==> config.mk <==
export PLATFORM = ihp-sg13g2
export DESIGN_NAME = sd_cmd_sequencer
export DESIGN_NICKNAME = d
export VERILOG_FILES = /design/src/rtl/sd_cmd_sequencer.sv
export SDC_FILE = /design/constraint.sdc
export NUM_CORES = 1
export LEC_CHECK = 0
export BUFFER_PORTS_ARGS = -buffer_cell sg13g2_buf_2
export CORE_MARGIN = 25
export CORE_UTILIZATION = 60
export DETAILED_ROUTE_END_ITERATION = 12
export PLACE_DENSITY = 0.88
export SKIP_LAST_GASP = 1
export SYNTH_ARGS = -nofsm -noshare
export SYNTH_HDL_FRONTEND = slang
export SYNTH_SLANG_ARGS = --single-unit
==> constraint.sdc <==
create_clock -name CLOCK50 -period 4.1 [get_ports CLOCK50]
set_clock_uncertainty 0.1 [all_clocks]
set_input_delay 0 -clock CLOCK50 [delete_from_list [all_inputs] [get_ports CLOCK50]]
set_output_delay 0 -clock CLOCK50 [all_outputs]
set_load 0.05 [all_outputs]
==> src/rtl/sd_cmd_sequencer.sv <==
// sd_cmd_sequencer: parses UART command frames into card_driver write/read requests and reports one status byte per command
// Ports: CLOCK50/RESET clock and async active-high reset; RX_STB/RX_DAT received UART bytes;
// WR_* write request, WD_* seeded incrementing write-data stream; RD_* read request;
// RES_STB read result byte monitor; ST_* status byte handshake; BUSY high outside IDLE.
module sd_cmd_sequencer #(
    parameter int BLOCK_BYTES = 512,
    parameter int TIMEOUT_CYC = 5000000,
    parameter int CNT_W = 24
) (
    input  logic        CLOCK50,
    input  logic        RESET,
    input  logic        RX_STB,
    input  logic [7:0]  RX_DAT,
    output logic        WR_STB,
    output logic [31:0] WR_ADDR,
    output logic [7:0]  WR_LENGTH,
    input  logic        WR_ACK,
    output logic        WD_STB,
    output logic [7:0]  WD_DATA,
    input  logic        WD_ACK,
    output logic        RD_STB,
    output logic [31:0] RD_ADDR,
    output logic [7:0]  RD_LENGTH,
    input  logic        RD_ACK,
    input  logic        RES_STB,
    output logic        ST_STB,
    output logic [7:0]  ST_DAT,
    input  logic        ST_ACK,
    output logic        BUSY
);
    localparam int TW = $clog2(TIMEOUT_CYC + 1);
    typedef enum logic [3:0] {IDLE, GET_ADDR, GET_LEN, GET_SEED, REQ_WR, WR_DATA, REQ_RD, RD_DATA, STATUS} state_t;
    state_t state;
    logic is_wr;
    logic [1:0] nb;
    logic [31:0] addr;
    logic [7:0] len;
    logic [CNT_W-1:0] cnt, cnt_inc, total;
    logic [TW-1:0] tmo;
    logic tmo_hit, last;
    assign total = (CNT_W'(len) + CNT_W'(1)) * CNT_W'(BLOCK_BYTES);
    assign cnt_inc = cnt + CNT_W'(1);
    assign last = cnt_inc == total;
    assign tmo_hit = tmo == TW'(TIMEOUT_CYC - 1);
    assign WR_ADDR = addr;
    assign RD_ADDR = addr;
    assign WR_LENGTH = len;
    assign RD_LENGTH = len;
    assign BUSY = state != IDLE;
    // WD_DATA is loaded with the seed as soon as it arrives and then counts up per accepted beat.
    // A data beat that completes the transfer is checked before the timeout so completion wins a tie.
    always_ff @(posedge CLOCK50 or posedge RESET) begin
        if (RESET) begin
            state   <= IDLE;
            is_wr   <= 1'b0;
            nb      <= '0;
            addr    <= '0;
            len     <= '0;
            cnt     <= '0;
            tmo     <= '0;
            WR_STB  <= 1'b0;
            WD_STB  <= 1'b0;
            WD_DATA <= '0;
            RD_STB  <= 1'b0;
            ST_STB  <= 1'b0;
            ST_DAT  <= '0;
        end else begin
            case (state)
                IDLE: if (RX_STB) begin
                    tmo   <= '0;
                    nb    <= '0;
                    is_wr <= RX_DAT == "W";
                    if (RX_DAT == "W" || RX_DAT == "R") state <= GET_ADDR;
                    else begin
                        state  <= STATUS;
                        ST_STB <= 1'b1;
                        ST_DAT <= "?";
                    end
                end
                GET_ADDR, GET_LEN, GET_SEED: begin
                    if (RX_STB) begin
                        tmo <= '0;
                        case (state)
                            GET_ADDR: begin
                                addr <= {addr[23:0], RX_DAT};
                                nb   <= nb + 2'd1;
                                if (nb == 2'd3) state <= GET_LEN;
                            end
                            GET_LEN: begin
                                len <= RX_DAT;
                                if (is_wr) state <= GET_SEED;
                                else begin
                                    state  <= REQ_RD;
                                    RD_STB <= 1'b1;
                                end
                            end
                            default: begin
                                WD_DATA <= RX_DAT;
                                state   <= REQ_WR;
                                WR_STB  <= 1'b1;
                            end
                        endcase
                    end else if (tmo_hit) begin
                        state  <= STATUS;
                        ST_STB <= 1'b1;
                        ST_DAT <= "T";
                    end else tmo <= tmo + TW'(1);
                end
                REQ_WR: if (WR_ACK) begin
                    WR_STB <= 1'b0;
                    WD_STB <= 1'b1;
                    cnt    <= '0;
                    tmo    <= '0;
                    state  <= WR_DATA;
                end
                WR_DATA: begin
                    if (WD_ACK) begin
                        cnt     <= cnt_inc;
                        WD_DATA <= WD_DATA + 8'd1;
                        tmo     <= '0;
                        if (last) begin
                            WD_STB <= 1'b0;
                            state  <= STATUS;
                            ST_STB <= 1'b1;
                            ST_DAT <= "K";
                        end
                    end else if (tmo_hit) begin
                        WD_STB <= 1'b0;
                        state  <= STATUS;
                        ST_STB <= 1'b1;
                        ST_DAT <= "E";
                    end else tmo <= tmo + TW'(1);
                end
                REQ_RD: if (RD_ACK) begin
                    RD_STB <= 1'b0;
                    cnt    <= '0;
                    tmo    <= '0;
                    state  <= RD_DATA;
                end
                RD_DATA: begin
                    if (RES_STB) begin
                        cnt <= cnt_inc;
                        tmo <= '0;
                        if (last) begin
                            state  <= STATUS;
                            ST_STB <= 1'b1;
                            ST_DAT <= "K";
                        end
                    end else if (tmo_hit) begin
                        state  <= STATUS;
                        ST_STB <= 1'b1;
                        ST_DAT <= "E";
                    end else tmo <= tmo + TW'(1);
                end
                STATUS: if (ST_ACK) begin
                    ST_STB <= 1'b0;
                    state  <= IDLE;
                end
                default: state <= IDLE;
            endcase
        end
    end
endmodule

**Word-level counts from Yosys, hierarchy flattened**

Index checks and enable logic that the tools add are counted.
Widths: inputs -> output; s select.

- Register bits after elaboration: 114
- Bits in latches: 0
- Bits in writable memories: 0
- Memory bits (read-only): 0
- Output and inout port bits: 101
- Word-level logic and storage cells: 142
- Memories: 0

- Add/sub/neg operators: 5
- Multipliers: 0
- Div/mod/pow operators: 0
- Magnitude comparators: 0
- Eq/ne operators: 30
- Shift operators: 0
- Multiplexer cells: 67
- Bitwise operators: 0
- Reductions and logical operators: 27

Operators with widths:

| cell | number |
|---|---|
| $mux 23 | 7 |
| $pmux 23 s6 | 1 |
| $mux 24 | 4 |
| $pmux 24 s4 | 1 |
| $mux 8 | 11 |
| $mux 4 | 11 |
| $pmux 8 s4 | 1 |
| $ne 2x2->1 const B | 14 |
| $pmux 4 s7 | 1 |
| $reduce_and 5->1 | 5 |
| $add 24x1->24 const B | 1 |
| $eq 24x18->1 | 1 |
| $add 23x1->23 const B | 1 |
| $eq 23x23->1 const B | 1 |
| $reduce_and 4->1 | 5 |
| $mux 1 | 19 |
| $eq 4x3->1 const B | 4 |
| $eq 8x7->1 const B | 2 |
| $pmux 8 s2 | 1 |
| $reduce_bool 4->1 | 3 |
| $reduce_bool 2->1 | 5 |
| $add 8x1->9 const B | 1 |
| $add 8x1->8 const B | 1 |
| $eq 4x2->1 const B | 2 |
| 20 further kinds | 26 |

**Logic depth before layout (Yosys ltp)**

Gate-level depths: netlist of run 1.

- Depth after elaboration: 5
- Mapped depth: 11

**Least setup slack after synthesis of run 1**

No wires, ideal clock.

- Kind: reg2reg
- From: reg cnt[1]
- To: reg ST_DAT[0]
- Data arrival time: 1.581 ns
- Data required time: 3.862 ns
- Setup slack: 2.281 ns
- Stages on the path, launching flop included: 11
- Path buffers: 3
- Clock period less this slack: 1.819 ns
- Path through: dfrbpq_1 -> buf_8 -> and4_1 -> nand3_1 -> buf_2 -> nor4_2 -> mux2_1 -> nor3_2 -> nand4_1 -> buf_4 -> a221oi_1

- Word-level cells in the longest chain between the ends: 5
- Elaborated cells on any way between the ends: 6
- Those cells by class: add/sub (1); eq/ne (1); mux (4)

RTL lines:

| element | line | source |
|---|---|---|
| start: declaration | 38 | `logic [CNT_W-1:0] cnt, cnt_inc, total;` |
| start signal: assignment | 118 | `cnt <= cnt_inc;` |
| start signal: assignment | 142 | `cnt <= cnt_inc;` |
| $add 24x1->24 (*) | 42 | `assign cnt_inc = cnt + CNT_W'(1);` |
| $eq 24x18->1 (*) | 43 | `assign last = cnt_inc == total;` |
| $mux 8 (*) | n/a |  |
| $mux 8, on equally long branches | n/a |  |
| $pmux 8 s4 (*) | n/a |  |
| end signal: assignment | 77 | `ST_DAT <= "?";` |
| end signal: assignment | 106 | `ST_DAT <= "T";` |
| end signal: assignment | 125 | `ST_DAT <= "K";` |
| end: declaration | 27 | `output logic [7:0] ST_DAT,` |

Every way passes the cells marked *; elsewhere a longest branch is shown, timed or not.
A chain may end at the register's enable or synchronous reset.

**Worst setup path in the final report of run 1**

Same ends and word-level chain as after synthesis.

==> insert_results.sql, run 1 <==
INSERT INTO impl_metrics (metric_group, metric, value, unit) VALUES
('global_routing', 'grt_remaining_overflow', '0', ''),
('worst_setup_path', 'worst_setup_path_end_kind', 'flip-flop', ''),
('floorplanning', 'well_tap_count', '0', ''),
('floorplanning', 'initial_core_util', '61.1', '%'),
('synth', 'mapped_area', '12100', 'um2'),
('detailed_routing', 'metal2Wirelength', '13.5', 'mm'),
('global_routing', 'total_routing_usage_reported_by_global_routing', '10.1', '%'),
('synth', 'synth.yosys.seq_area_share', '46.3', '%'),
('min_path', 'hold_class', 'input pin to flip-flop', ''),
('floorplanning', 'io-pin-count', '117', ''),
('detailed_routing', 'remaining_drc_errors', '0', ''),
('final_layout', 'share_of_layout_cells_above_drive_strength_1', '19.3', '%'),
('floorplanning', 'core-area', '19700', 'um2'),
('sta', 'drv_fanout', '1', ''),
('floorplanning', 'die_h', '192', 'um'),
('synth', 'syn_nets', '769', ''),
('synth', 'synthDistinctLibCells', '33', ''),
('sta', 'final.period_utilization', '56.1', '%'),
('sta', 'max_slew_violations', '0', ''),
('detailed_routing', 'ant_nets', '0', ''),
('worst_setup_path', 'critPathLaunchType', 'flip-flop', ''),
('clock_network', 'root_buffer', 'sg13g2_buf_8', ''),
('final_layout', 'diodes', '0', ''),
('worst_setup_path', 'critPathArrivalTime', '2420', 'ps'),
('global_routing', 'grt_start_max_net_pins', '17', ''),
('clock_network', 'tritoncts_num_sinks', '114', ''),
('clock_network', 'cts-root-to-sink-buffers', '3', ''),
('sta', 'finalWorstSetupSlack', '1800', 'ps'),
('worst_setup_path', 'critical_path.max_fanout', '8', ''),
('final_layout', 'finalNetCount', '914', ''),
('final_layout', 'finish.utilization', '73.5', '%'),
('synth', 'synth.yosys.warnings', '1', ''),
('floorplanning', 'floorplan.rows', '37', ''),
('synth', 'ys_top_cells_by_count', 'sg13g2_dfrbpq_1 (114), sg13g2_o21ai_1 (85), sg13g2_buf_1 (72), sg13g2_nor2_1 (54), sg13g2_nand2_1 (50)', ''),
('clock_network', 'cts-buffers-inserted', '49', ''),
('detailed_routing', 'drt_pre_antenna_iters', '5', ''),
('synth', 'synth_top_area_cell', 'sg13g2_dfrbpq_1', ''),
('power_and_ir_drop', 'vdd_ir_drop_max', '6.66', 'mV'),
('detailed_routing', 'vias_per_cell', '6.98', ''),
('sta', 'period_needed', '2300', 'ps'),
('floorplanning', 'die_width', '192', 'um'),
('sta', 'slew_headroom', '81.4', '%'),
('worst_setup_path', 'critical_path_class', 'flip-flop to flip-flop', ''),
('floorplanning', 'die-area', '36800', 'um2'),
('clock_network', 'clk-insertion-delay-late', '360', 'ps'),
('synth', 'gate_count_post_synth', '753', ''),
('final_layout', 'synthToLayoutAreaGrowth', '20.3', '%'),
('detailed_routing', 'routed.top_layer', 'Metal5', ''),
('clock_network', 'cts_tree', 'done', ''),
('run_status', 'outcome', 'finished with violations', ''),
('power_and_ir_drop', 'power_density', '397', 'nW/um2'),
('global_routing', 'antenna_violations_before_repair', '0', ''),
('global_routing', 'first_global_vias', '6121', ''),
('synth', 'post-synth-top-count-cell', 'sg13g2_dfrbpq_1', ''),
('worst_setup_path', 'critical_path_required', '4210', 'ps'),
('place', 'port_buffers', '116', ''),
('place', 'hpwl_after_detailed_placement', '19.3', 'mm'),
('place', 'gp_congestion', '0.618', ''),
('sta', 'timing.final.hold_violations', '0', ''),
('final_layout', 'combined_area_of_the_multi_input_logic_cells', '5440', 'um2'),
('sta', 'tns', '0', 'ps'),
('sta', 'grt_setup_unrepaired', 'no', ''),
('synth', 'ys.flop_type', 'sg13g2_dfrbpq_1', ''),
('place', 'place_worst_setup_slack', '1860', 'ps'),
('detailed_routing', 'route.vias.total', '6349', ''),
('power_and_ir_drop', 'power.static_leakage', '457', 'nW'),
('detailed_routing', 'wirelength', '27.9', 'mm'),
('run_status', 'failed_checks', 'fanout limit', ''),
('synth', 'synth.area.top_cells', 'sg13g2_dfrbpq_1 (46%), sg13g2_mux2_1 (6.5%), sg13g2_o21ai_1 (6.4%)', ''),
('run', 'max-cap-violations', '0', ''),
('final_layout', 'sequential_cell_area', '5580', 'um2');
## cell families (layout without fill, tap and decap cells)
logic type,count (synthesis),in the layout,share of synthesized area [%]
simple gates,274,274,21.4
compound gates,166,166,13.5
buf+inv,125,282,8.59
flops,114,114,46.3
mux,43,43,6.47
xor+xnor,31,31,3.73
## critical path: stages (launching register included)
cell             delay [ps]
sg13g2_dfrbpq_1         240
sg13g2_and4_1           210
sg13g2_nand3_1          310
sg13g2_nor4_2           380
sg13g2_mux2_1           250
sg13g2_nor3_2           150
sg13g2_nand4_1          170
sg13g2_buf_1            180
sg13g2_a221oi_1         170
## through the flow
stage | instance area [um2] | power, mW | hold slack, ps
after floorplan | 12100 | 3.56 | 12.3
after global placement | 12700 | 4.01 | 127
after detailed placement | 12700 | 4.07 | 136
after CTS | 14500 | 5.74 | 128
after global routing | 14500 | 5.98 | 139
final | 14500 | 5.77 | 141
## flip-flops by register name, indices dropped and copies added (netlist names)
register / flops
RD_ADDR: 32
RD_LENGTH: 8
RD_STB: 1
ST_DAT: 8
ST_STB: 1
WD_DATA: 8
WD_STB: 1
WR_STB: 1
cnt: 24
is_wr: 1
nb: 2
state: 4
tmo: 23
## cell usage in the layout, fill, tap and decap left out, types with 16 or more instances in the layout
cell                  count
sg13g2_a21oi_1           48
sg13g2_and2_1            19
sg13g2_buf_1             60
sg13g2_buf_16            16
sg13g2_buf_2            116
sg13g2_buf_8             33
sg13g2_dfrbpq_1         114
sg13g2_dlygate4sd3_1     17
sg13g2_inv_1             40
sg13g2_mux2_1            43
sg13g2_nand2_1           50
sg13g2_nand2b_1          17
sg13g2_nand3_1           31
sg13g2_nand4_1           20
sg13g2_nor2_1            54
sg13g2_nor3_1            16
sg13g2_o21ai_1           85
sg13g2_xnor2_1           20
## worst paths after layout
kind / startpoint / endpoint / slack, ps / depth (start not counted)
max: cnt[1] / ST_DAT[0] / 1800 / 8
min: RD_ACK / RD_STB / 140 / 5
max reg2reg: cnt[1] / ST_DAT[0] / 1800 / 8
min reg2reg: tmo[3] / tmo[3] / 220 / 1
max in group asynchronous: RESET / cnt[16] / 2490 / 8
min in group asynchronous: RESET / tmo[10] / 210 / 3
## layer usage
metal | vias to the layer above | GRT usage (%)
Metal1 | 2981 | -
Metal2 | 3069 | 25.4
Metal3 | 297 | 15.6
Metal4 | 2 | 0.537
Metal5 | - | 0
## final cells by class
cell class	count	share of cell area [%]
sequential	114	38.5
multi-input combinational	514	37.5
timing repair buffer	193	12.2
clock inverter	14	0.525
clock buffer	49	10.4
inverter	26	0.975
## where the power goes
group	internal [mW]	switching [mW]	total [mW]
Sequential	1.92	0.216	2.13
Clock	1.16	0.476	1.64
Combinational	0.595	1.40	2.00
## timing repair
item,CTS,global route
resized for setup,0,0
endpoints found under the hold margin,34,0
hold buffers,17,0
setup buffers,0,0
Note: power is estimated with default switching activity, not from simulation.
==> run 2: changes to the inputs <==
--- a/config.mk
+++ b/config.mk
@@ -7,9 +7,9 @@
 export LEC_CHECK = 0
 export BUFFER_PORTS_ARGS = -buffer_cell sg13g2_buf_2
 export CORE_MARGIN = 25
-export CORE_UTILIZATION = 60
+export CORE_UTILIZATION = 58
 export DETAILED_ROUTE_END_ITERATION = 12
-export PLACE_DENSITY = 0.88
+export PLACE_DENSITY = 0.86
 export SKIP_LAST_GASP = 1
 export SYNTH_ARGS = -nofsm -noshare
 export SYNTH_HDL_FRONTEND = slang
==> constraint.sdc (replaced) <==
create_clock -name CLOCK50 -period 2.3 [get_ports CLOCK50]
set_clock_uncertainty 0.1 [all_clocks]
set_input_delay 0 -clock CLOCK50 [delete_from_list [all_inputs] [get_ports CLOCK50]]
set_output_delay 0 -clock CLOCK50 [all_outputs]
set_load 0.05 [all_outputs]
==> run 2 against run 1 <==
  * The run still ends with fanout limit unresolved
  * Flip-flop and latch count unchanged
  * Sequential share of layout area decreased by 0.27 points
  * Cell count increased by 1.2%
  * Via count increased by 3.1%
  * Largest power group unchanged
  * Highest routed layer unchanged
==> insert_results.sql, run 2 (synthesized netlist as in run 1, its figures left out) <==
INSERT INTO impl_metrics (metric_group, metric, value, unit) VALUES
('worst_setup_path', 'r2r_start', 'RD_LENGTH[3]', ''),
('global_routing', 'antenna_violations_before_repair', '0', ''),
('final_layout', 'synthToLayoutAreaGrowth', '21.2', '%'),
('clock_network', 'cts_repair_resize_count', '0', ''),
('clock_network', 'cts-buffers-inserted', '49', ''),
('min_path', 'worst_hold_startpoint', 'RX_DAT[7]', ''),
('detailed_routing', 'remaining_drc_errors', '0', ''),
('worst_setup_path', 'critPathLaunchType', 'flip-flop', ''),
('worst_setup_path', 'critical_path.max_fanout', '7', ''),
('detailed_routing', 'drt-initial-drc-count', '618', ''),
('floorplanning', 'core-area', '20100', 'um2'),
('floorplanning', 'io-pin-count', '117', ''),
('final_layout', 'layout.cells.most_common_list', 'sg13g2_buf_2 (118), sg13g2_dfrbpq_1 (114), sg13g2_o21ai_1 (85)', ''),
('final_layout', 'diodes', '0', ''),
('run_status', 'outcome', 'finished with violations', ''),
('sta', 'max_slew_violations', '0', ''),
('global_routing', 'grt_remaining_overflow', '0', ''),
('worst_setup_path', 'critical_path_required', '2450', 'ps'),
('floorplanning', 'die-area', '37700', 'um2'),
('sta', 'setup_viol', '0', ''),
('final_layout', 'share_of_layout_cells_above_drive_strength_1', '19.3', '%'),
('detailed_routing', 'drt_pre_antenna_iters', '5', ''),
('place', 'port_buffers', '116', ''),
('worst_setup_path', 'critical_path.startpoint', 'RD_LENGTH[3]', ''),
('place', 'place_worst_setup_slack', '284', 'ps'),
('sta', 'grt_setup_unrepaired', 'no', ''),
('place', 'hpwl_after_detailed_placement', '20.3', 'mm'),
('floorplanning', 'die_h', '194', 'um'),
('worst_setup_path', 'critPathArrivalTime', '2220', 'ps'),
('power_and_ir_drop', 'power.static_leakage', '472', 'nW'),
('floorplanning', 'well_tap_count', '0', ''),
('clock_network', 'path_clk_slew', '20', 'ps'),
('run', 'max-cap-violations', '0', ''),
('clock_network', 'cts-htree-levels', '5', ''),
('power_and_ir_drop', 'power_density', '717', 'nW/um2'),
('global_routing', 'groute.layer.metal2.usage', '29.3', '%'),
('sta', 'worst-slew-pin-transition', '485', 'ps'),
('detailed_routing', 'wirelength', '32.2', 'mm'),
('global_routing', 'first_global_vias', '6426', ''),
('detailed_routing', 'ant_nets', '0', ''),
('global_routing', 'gr_busiest_metal', 'Metal2', ''),
('place', 'placement.cell_area', '12700', 'um2'),
('worst_setup_path', 'critical_path_class', 'flip-flop to flip-flop', ''),
('floorplanning', 'floorplan.rows', '37', ''),
('power_and_ir_drop', 'vdd_ir_drop_max', '7.73', 'mV'),
('global_routing', 'groute.layer.metal4.usage', '1.51', '%'),
('place', 'gp_congestion', '0.586', ''),
('detailed_routing', 'avgRoutedWirePerCell', '34.9', 'um'),
('sta', 'tns', '0', 'ps'),
('global_routing', 'grt_start_max_net_pins', '17', ''),
('final_layout', 'combined_area_of_the_multi_input_logic_cells', '5440', 'um2'),
('global_routing', 'grt_pass1_wl', '48.5', 'mm'),
('sta', 'timing.final.hold_violations', '0', ''),
('final_layout', 'final_area', '14600', 'um2'),
('clock_network', 'cts_tree', 'done', ''),
('clock_network', 'cts_stage_hold_buffer_count', '19', ''),
('global_routing', 'grt_util_metal3', '16.3', '%'),
('global_routing', 'total_routing_usage_reported_by_global_routing', '11.4', '%'),
('sta', 'final.period_utilization', '90.2', '%'),
('final_layout', 'sequential_cell_area', '5580', 'um2'),
('clock_network', 'cts-root-to-sink-buffers', '3', ''),
('clock_network', 'post-cts-setup-buffer-count', '0', ''),
('detailed_routing', 'route.vias.total', '6546', ''),
('clock_network', 'tritoncts_num_sinks', '114', ''),
('clock_network', 'clk-insertion-delay-late', '370', 'ps'),
('clock_network', 'root_buffer', 'sg13g2_buf_8', ''),
('final_layout', 'finalNetCount', '925', ''),
('final_layout', 'fillerInstances', '788', ''),
('sta', 'achievable-frequency', '482', 'MHz'),
('sta', 'slew_headroom', '80.6', '%'),
('sta', 'drv_fanout', '1', ''),
('floorplanning', 'initial_core_util', '60.1', '%'),
('run_status', 'failed_checks', 'fanout limit', ''),
('final_layout', 'number_of_flip_flops_under_the_largest_register_name', '32', ''),
('sta', 'finalWorstSetupSlack', '225', 'ps'),
('detailed_routing', 'vias_per_cell', '7.11', ''),
('floorplanning', 'die_width', '194', 'um'),
('min_path', 'hold_class', 'input pin to flip-flop', ''),
('sta', 'period_needed', '2080', 'ps'),
('worst_setup_path', 'worst_setup_path_end_kind', 'flip-flop', ''),
('final_layout', 'final_common_cell', 'sg13g2_buf_2', '');
run 2: cell types whose count changed in the layout (fill, tap and decap cells not counted), sizes merged:
cell / delta
dlygate4sd3: +2
buf: +9
run 2: metal layers:
metal / wire [um] / vias to the layer above
Metal1: - / 3002
Metal2: 15300 / 3093
Metal4: 3130 / 9
Metal5: 95 / -
Metal3: 13600 / 442
run 2: report_power, final:
group	internal (mW)	switching (mW)
registers	3.41	0.438
logic	1.08	2.58
clock network	2.08	0.882
run 2: path summary, 6_finish.rpt:
kind	to	slack [ps]	cells past startpoint
min in group asynchronous	tmo[7]	310	3
min	RD_ADDR[7]	160	3
max in group asynchronous	cnt[16]	1130	6
min reg2reg	WD_STB	210	2
max	ST_DAT[5]	220	10
max reg2reg	ST_DAT[5]	220	10
run 2: stage by stage:
step	total power, mW	hold slack, ps	cells	utilization, %
detailed placement	7.29	122	839	63.4
finish	10.5	156	921	72.8
floorplan	6.35	12.3	753	-
global route	10.8	133	921	72.8
CTS	10.3	131	921	72.8
global placement	7.18	124	839	63.4
run 2: cell type report:
cell class | instances | area share (%)
Multi-Input combinational cell | 514 | 37.2
Clock buffer | 49 | 10.3
Timing Repair Buffer | 204 | 12.8
Sequential cell | 114 | 38.2
Inverter | 26 | 0.968
Clock inverter | 14 | 0.521
run 2: worst max-delay path, cell delays in order (launching register included):
cell and delay (ps):
sg13g2_dfrbpq_1 250, sg13g2_buf_1 150, sg13g2_nand4_1 250, sg13g2_nor2_1 210
sg13g2_nor4_1 100, sg13g2_nor4_1 260, sg13g2_nand2_1 140, sg13g2_nand4_1 60
sg13g2_buf_1 170, sg13g2_buf_1 140, sg13g2_a21o_1 120
==> run 3: changes to the inputs <==
--- a/config.mk
+++ b/config.mk
@@ -9,6 +9,7 @@
 export CORE_MARGIN = 25
 export CORE_UTILIZATION = 58
 export DETAILED_ROUTE_END_ITERATION = 12
+export GPL_TIMING_DRIVEN = 0
 export PLACE_DENSITY = 0.86
 export SKIP_LAST_GASP = 1
 export SYNTH_ARGS = -nofsm -noshare
==> run 3 against run 2 <==
  * The flow still finishes with violations (fanout limit)
  * Power is 2.7% higher
  * Clock-buffer cell count stayed put
  * Global-route usage is 0.57 points higher
  * Combinational power is 9.6% higher
  * Hold slack worse by 21 ps
  * Register-to-register slack worse by 170 ps
  * Via count is 9.5% higher
  * Cell count is 9.7% higher
  * First-iteration DRC count is 54% higher
  * Maximum frequency is 7.6% lower
  * Die area stayed put
  * Largest power group is now combinational logic
==> insert_results.sql, run 3 (synthesized netlist as in run 1, its figures left out) <==
INSERT INTO impl_metrics (metric_group, metric, value, unit) VALUES
('worst_setup_path', 'critical-path-slowest-cell', 'sg13g2_dfrbpq_1', ''),
('detailed_routing', 'metal3_wirelength', '15.0', 'mm'),
('clock_network', 'root_buffer', 'sg13g2_buf_8', ''),
('sta', 'achievable-frequency', '445', 'MHz'),
('global_routing', 'grt_pass1_wl', '50.8', 'mm'),
('sta', 'timing.final.hold_violations', '0', ''),
('detailed_routing', 'drt_pre_antenna_iters', '5', ''),
('power_and_ir_drop', 'power_density', '697', 'nW/um2'),
('power_and_ir_drop', 'power.static_leakage', '437', 'nW'),
('worst_setup_path', 'critical_path.max_fanout', '8', ''),
('worst_setup_path', 'critical_path_required', '2410', 'ps'),
('worst_setup_path', 'r2r_start', 'cnt[0]', ''),
('detailed_routing', 'route.vias.total', '7166', ''),
('global_routing', 'grt_remaining_overflow', '0', ''),
('global_routing', 'antenna_violations_before_repair', '0', ''),
('final_layout', 'final_common_cell', 'sg13g2_buf_2', ''),
('detailed_routing', 'dr_wl_metal4', '3.44', 'mm'),
('worst_setup_path', 'critical_path.max_stage_delay', '180', 'ps'),
('final_layout', 'finish.utilization', '76.9', '%'),
('worst_setup_path', 'rr_worst_depth', '14', ''),
('power_and_ir_drop', 'total_power_of_the_final_layout', '10.8', 'mW'),
('clock_network', 'path_clk_slew', '20', 'ps'),
('final_layout', 'number_of_flip_flops_under_the_largest_register_name', '32', ''),
('detailed_routing', 'drt-initial-drc-count', '951', ''),
('global_routing', 'grt_start_max_net_pins', '17', ''),
('sta', 'max_slew_violations', '0', ''),
('worst_setup_path', 'timing.critical_path.cells', 'buf_8 -> buf_1 -> nand4_1 -> buf_1 -> nor3_2 -> buf_4 -> buf_2 -> nand4_1 -> nor4_2 -> buf_2 -> nand4_1 -> buf_4 -> buf_2 -> a221oi_1', ''),
('detailed_routing', 'routed.top_layer', 'Metal5', ''),
('power_and_ir_drop', 'vdd_ir_drop_max', '11.7', 'mV'),
('worst_setup_path', 'rr_endpoint', 'ST_DAT[0]', ''),
('clock_network', 'clk-insertion-delay-late', '370', 'ps'),
('sta', 'fin_worst_hold_slack', '135', 'ps'),
('sta', 'drv_fanout', '1', ''),
('place', 'gp_congestion', '0.579', ''),
('place', 'hpwl_after_detailed_placement', '20.7', 'mm'),
('clock_network', 'cts-buffers-inserted', '49', ''),
('floorplanning', 'die-area', '37700', 'um2'),
('detailed_routing', 'remaining_drc_errors', '0', ''),
('sta', 'period_needed', '2250', 'ps'),
('clock_network', 'cts-htree-levels', '5', ''),
('global_routing', 'total_routing_usage_reported_by_global_routing', '11.9', '%'),
('floorplanning', 'die_h', '194', 'um'),
('worst_setup_path', 'worst_setup_path_end_kind', 'flip-flop', ''),
('clock_network', 'tritoncts_num_sinks', '114', ''),
('final_layout', 'share_of_layout_cells_above_drive_strength_1', '21.0', '%'),
('final_layout', 'finalNetCount', '1014', ''),
('worst_setup_path', 'critPathArrivalTime', '2360', 'ps'),
('sta', 'slew_headroom', '81.8', '%'),
('final_layout', 'diodes', '0', ''),
('worst_setup_path', 'timing.reg2reg.setup_slack', '50', 'ps'),
('detailed_routing', 'metal2Wirelength', '15.8', 'mm'),
('detailed_routing', 'wirelength', '34.4', 'mm'),
('sta', 'worst-slew-pin-transition', '455', 'ps'),
('sta', 'setup_viol', '0', ''),
('global_routing', 'first_global_vias', '6714', ''),
('sta', 'grt_setup_unrepaired', 'yes', ''),
('run_status', 'outcome', 'finished with violations', ''),
('min_path', 'hold_class', 'input pin to asynchronous set/reset pin', ''),
('detailed_routing', 'ant_nets', '0', ''),
('floorplanning', 'io-pin-count', '117', ''),
('clock_network', 'cts_tree', 'done', ''),
('run_status', 'failed_checks', 'fanout limit', ''),
('floorplanning', 'die_width', '194', 'um'),
('floorplanning', 'core-area', '20100', 'um2'),
('clock_network', 'cts-root-to-sink-buffers', '3', ''),
('floorplanning', 'initial_core_util', '60.1', '%'),
('place', 'port_buffers', '115', ''),
('worst_setup_path', 'critPathLaunchType', 'flip-flop', ''),
('floorplanning', 'floorplan.rows', '37', ''),
('floorplanning', 'well_tap_count', '0', ''),
('worst_setup_path', 'critical_path_class', 'flip-flop to flip-flop', ''),
('run', 'max-cap-violations', '0', ''),
('detailed_routing', 'vias_per_cell', '7.10', ''),
('detailed_routing', 'avgRoutedWirePerCell', '34.0', 'um'),
('final_layout', 'layout.cells.most_common_list', 'sg13g2_buf_2 (139), sg13g2_buf_1 (127), sg13g2_dfrbpq_1 (114)', ''),
('sta', 'final.period_utilization', '97.7', '%'),
('final_layout', 'synthToLayoutAreaGrowth', '28.0', '%');
run 3: where the power goes:
part / internal [mW] / switching (mW)
Combinational: 1.27 / 2.74
Clock: 2.08 / 0.898
Sequential: 3.41 / 0.363
run 3: worst max-delay path, delay by kind of cell (launching register included):
family,cells,cell delay [ps]
AOI/OAI and AO/OA,1,160
DFF,1,180
and+or+nand+nor,5,660
buffers and inverters,8,970
run 3: how the worst max path moves through the flow:
stage,from,cells after the start,endpoint,slack [ps]
after floorplan,RESET,1,RD_ADDR[0],40
after global placement,RESET,2,cnt[1],-730
after detailed placement,cnt[9],13,ST_DAT[6],-190
after CTS,cnt[0],13,ST_DAT[6],20
after global routing,cnt[0],14,ST_DAT[6],-20
final,cnt[0],14,ST_DAT[0],50
run 3: layout make-up:
class                      instances  area (um2)
sequential                       114        5580
buffer                            99         894
timing repair buffer             194        1780
clock inverter                    14        76.2
fill                             733        4630
multi-input combinational        514        5460
clock buffer                      49        1500
inverter                          26         143
run 3: per-stage QoR:
stage | TNS [ps] | setup slack, ps | area (um2) | instances
after floorplan | 0 | 36.8 | 12100 | 753
after global placement | -79920 | -732 | 13100 | 868
after detailed placement | -1110 | -188 | 13500 | 922
after CTS | 0 | 18.4 | 15400 | 1004
after global routing | -22.4 | -18.3 | 15400 | 1010
final | 0 | 53.7 | 15400 | 1010
run 3: layer usage:
layer | vias to the layer above | global-route usage, %
Metal3 | 557 | 17.9
Metal4 | 35 | 1.50
Metal1 | 3182 | -
Metal2 | 3392 | 29.8
Metal5 | - | 0
run 3: what timing repair did:
item / in CTS / in global routing
hold endpoints to repair: 33 / 0
endpoints found under the setup margin: 8 / 33
cloned: 0 / 0
hold buffers: 17 / 0
resized for setup: 1 / 8
setup buffers: 2 / 6
pin swaps: 4 / 4
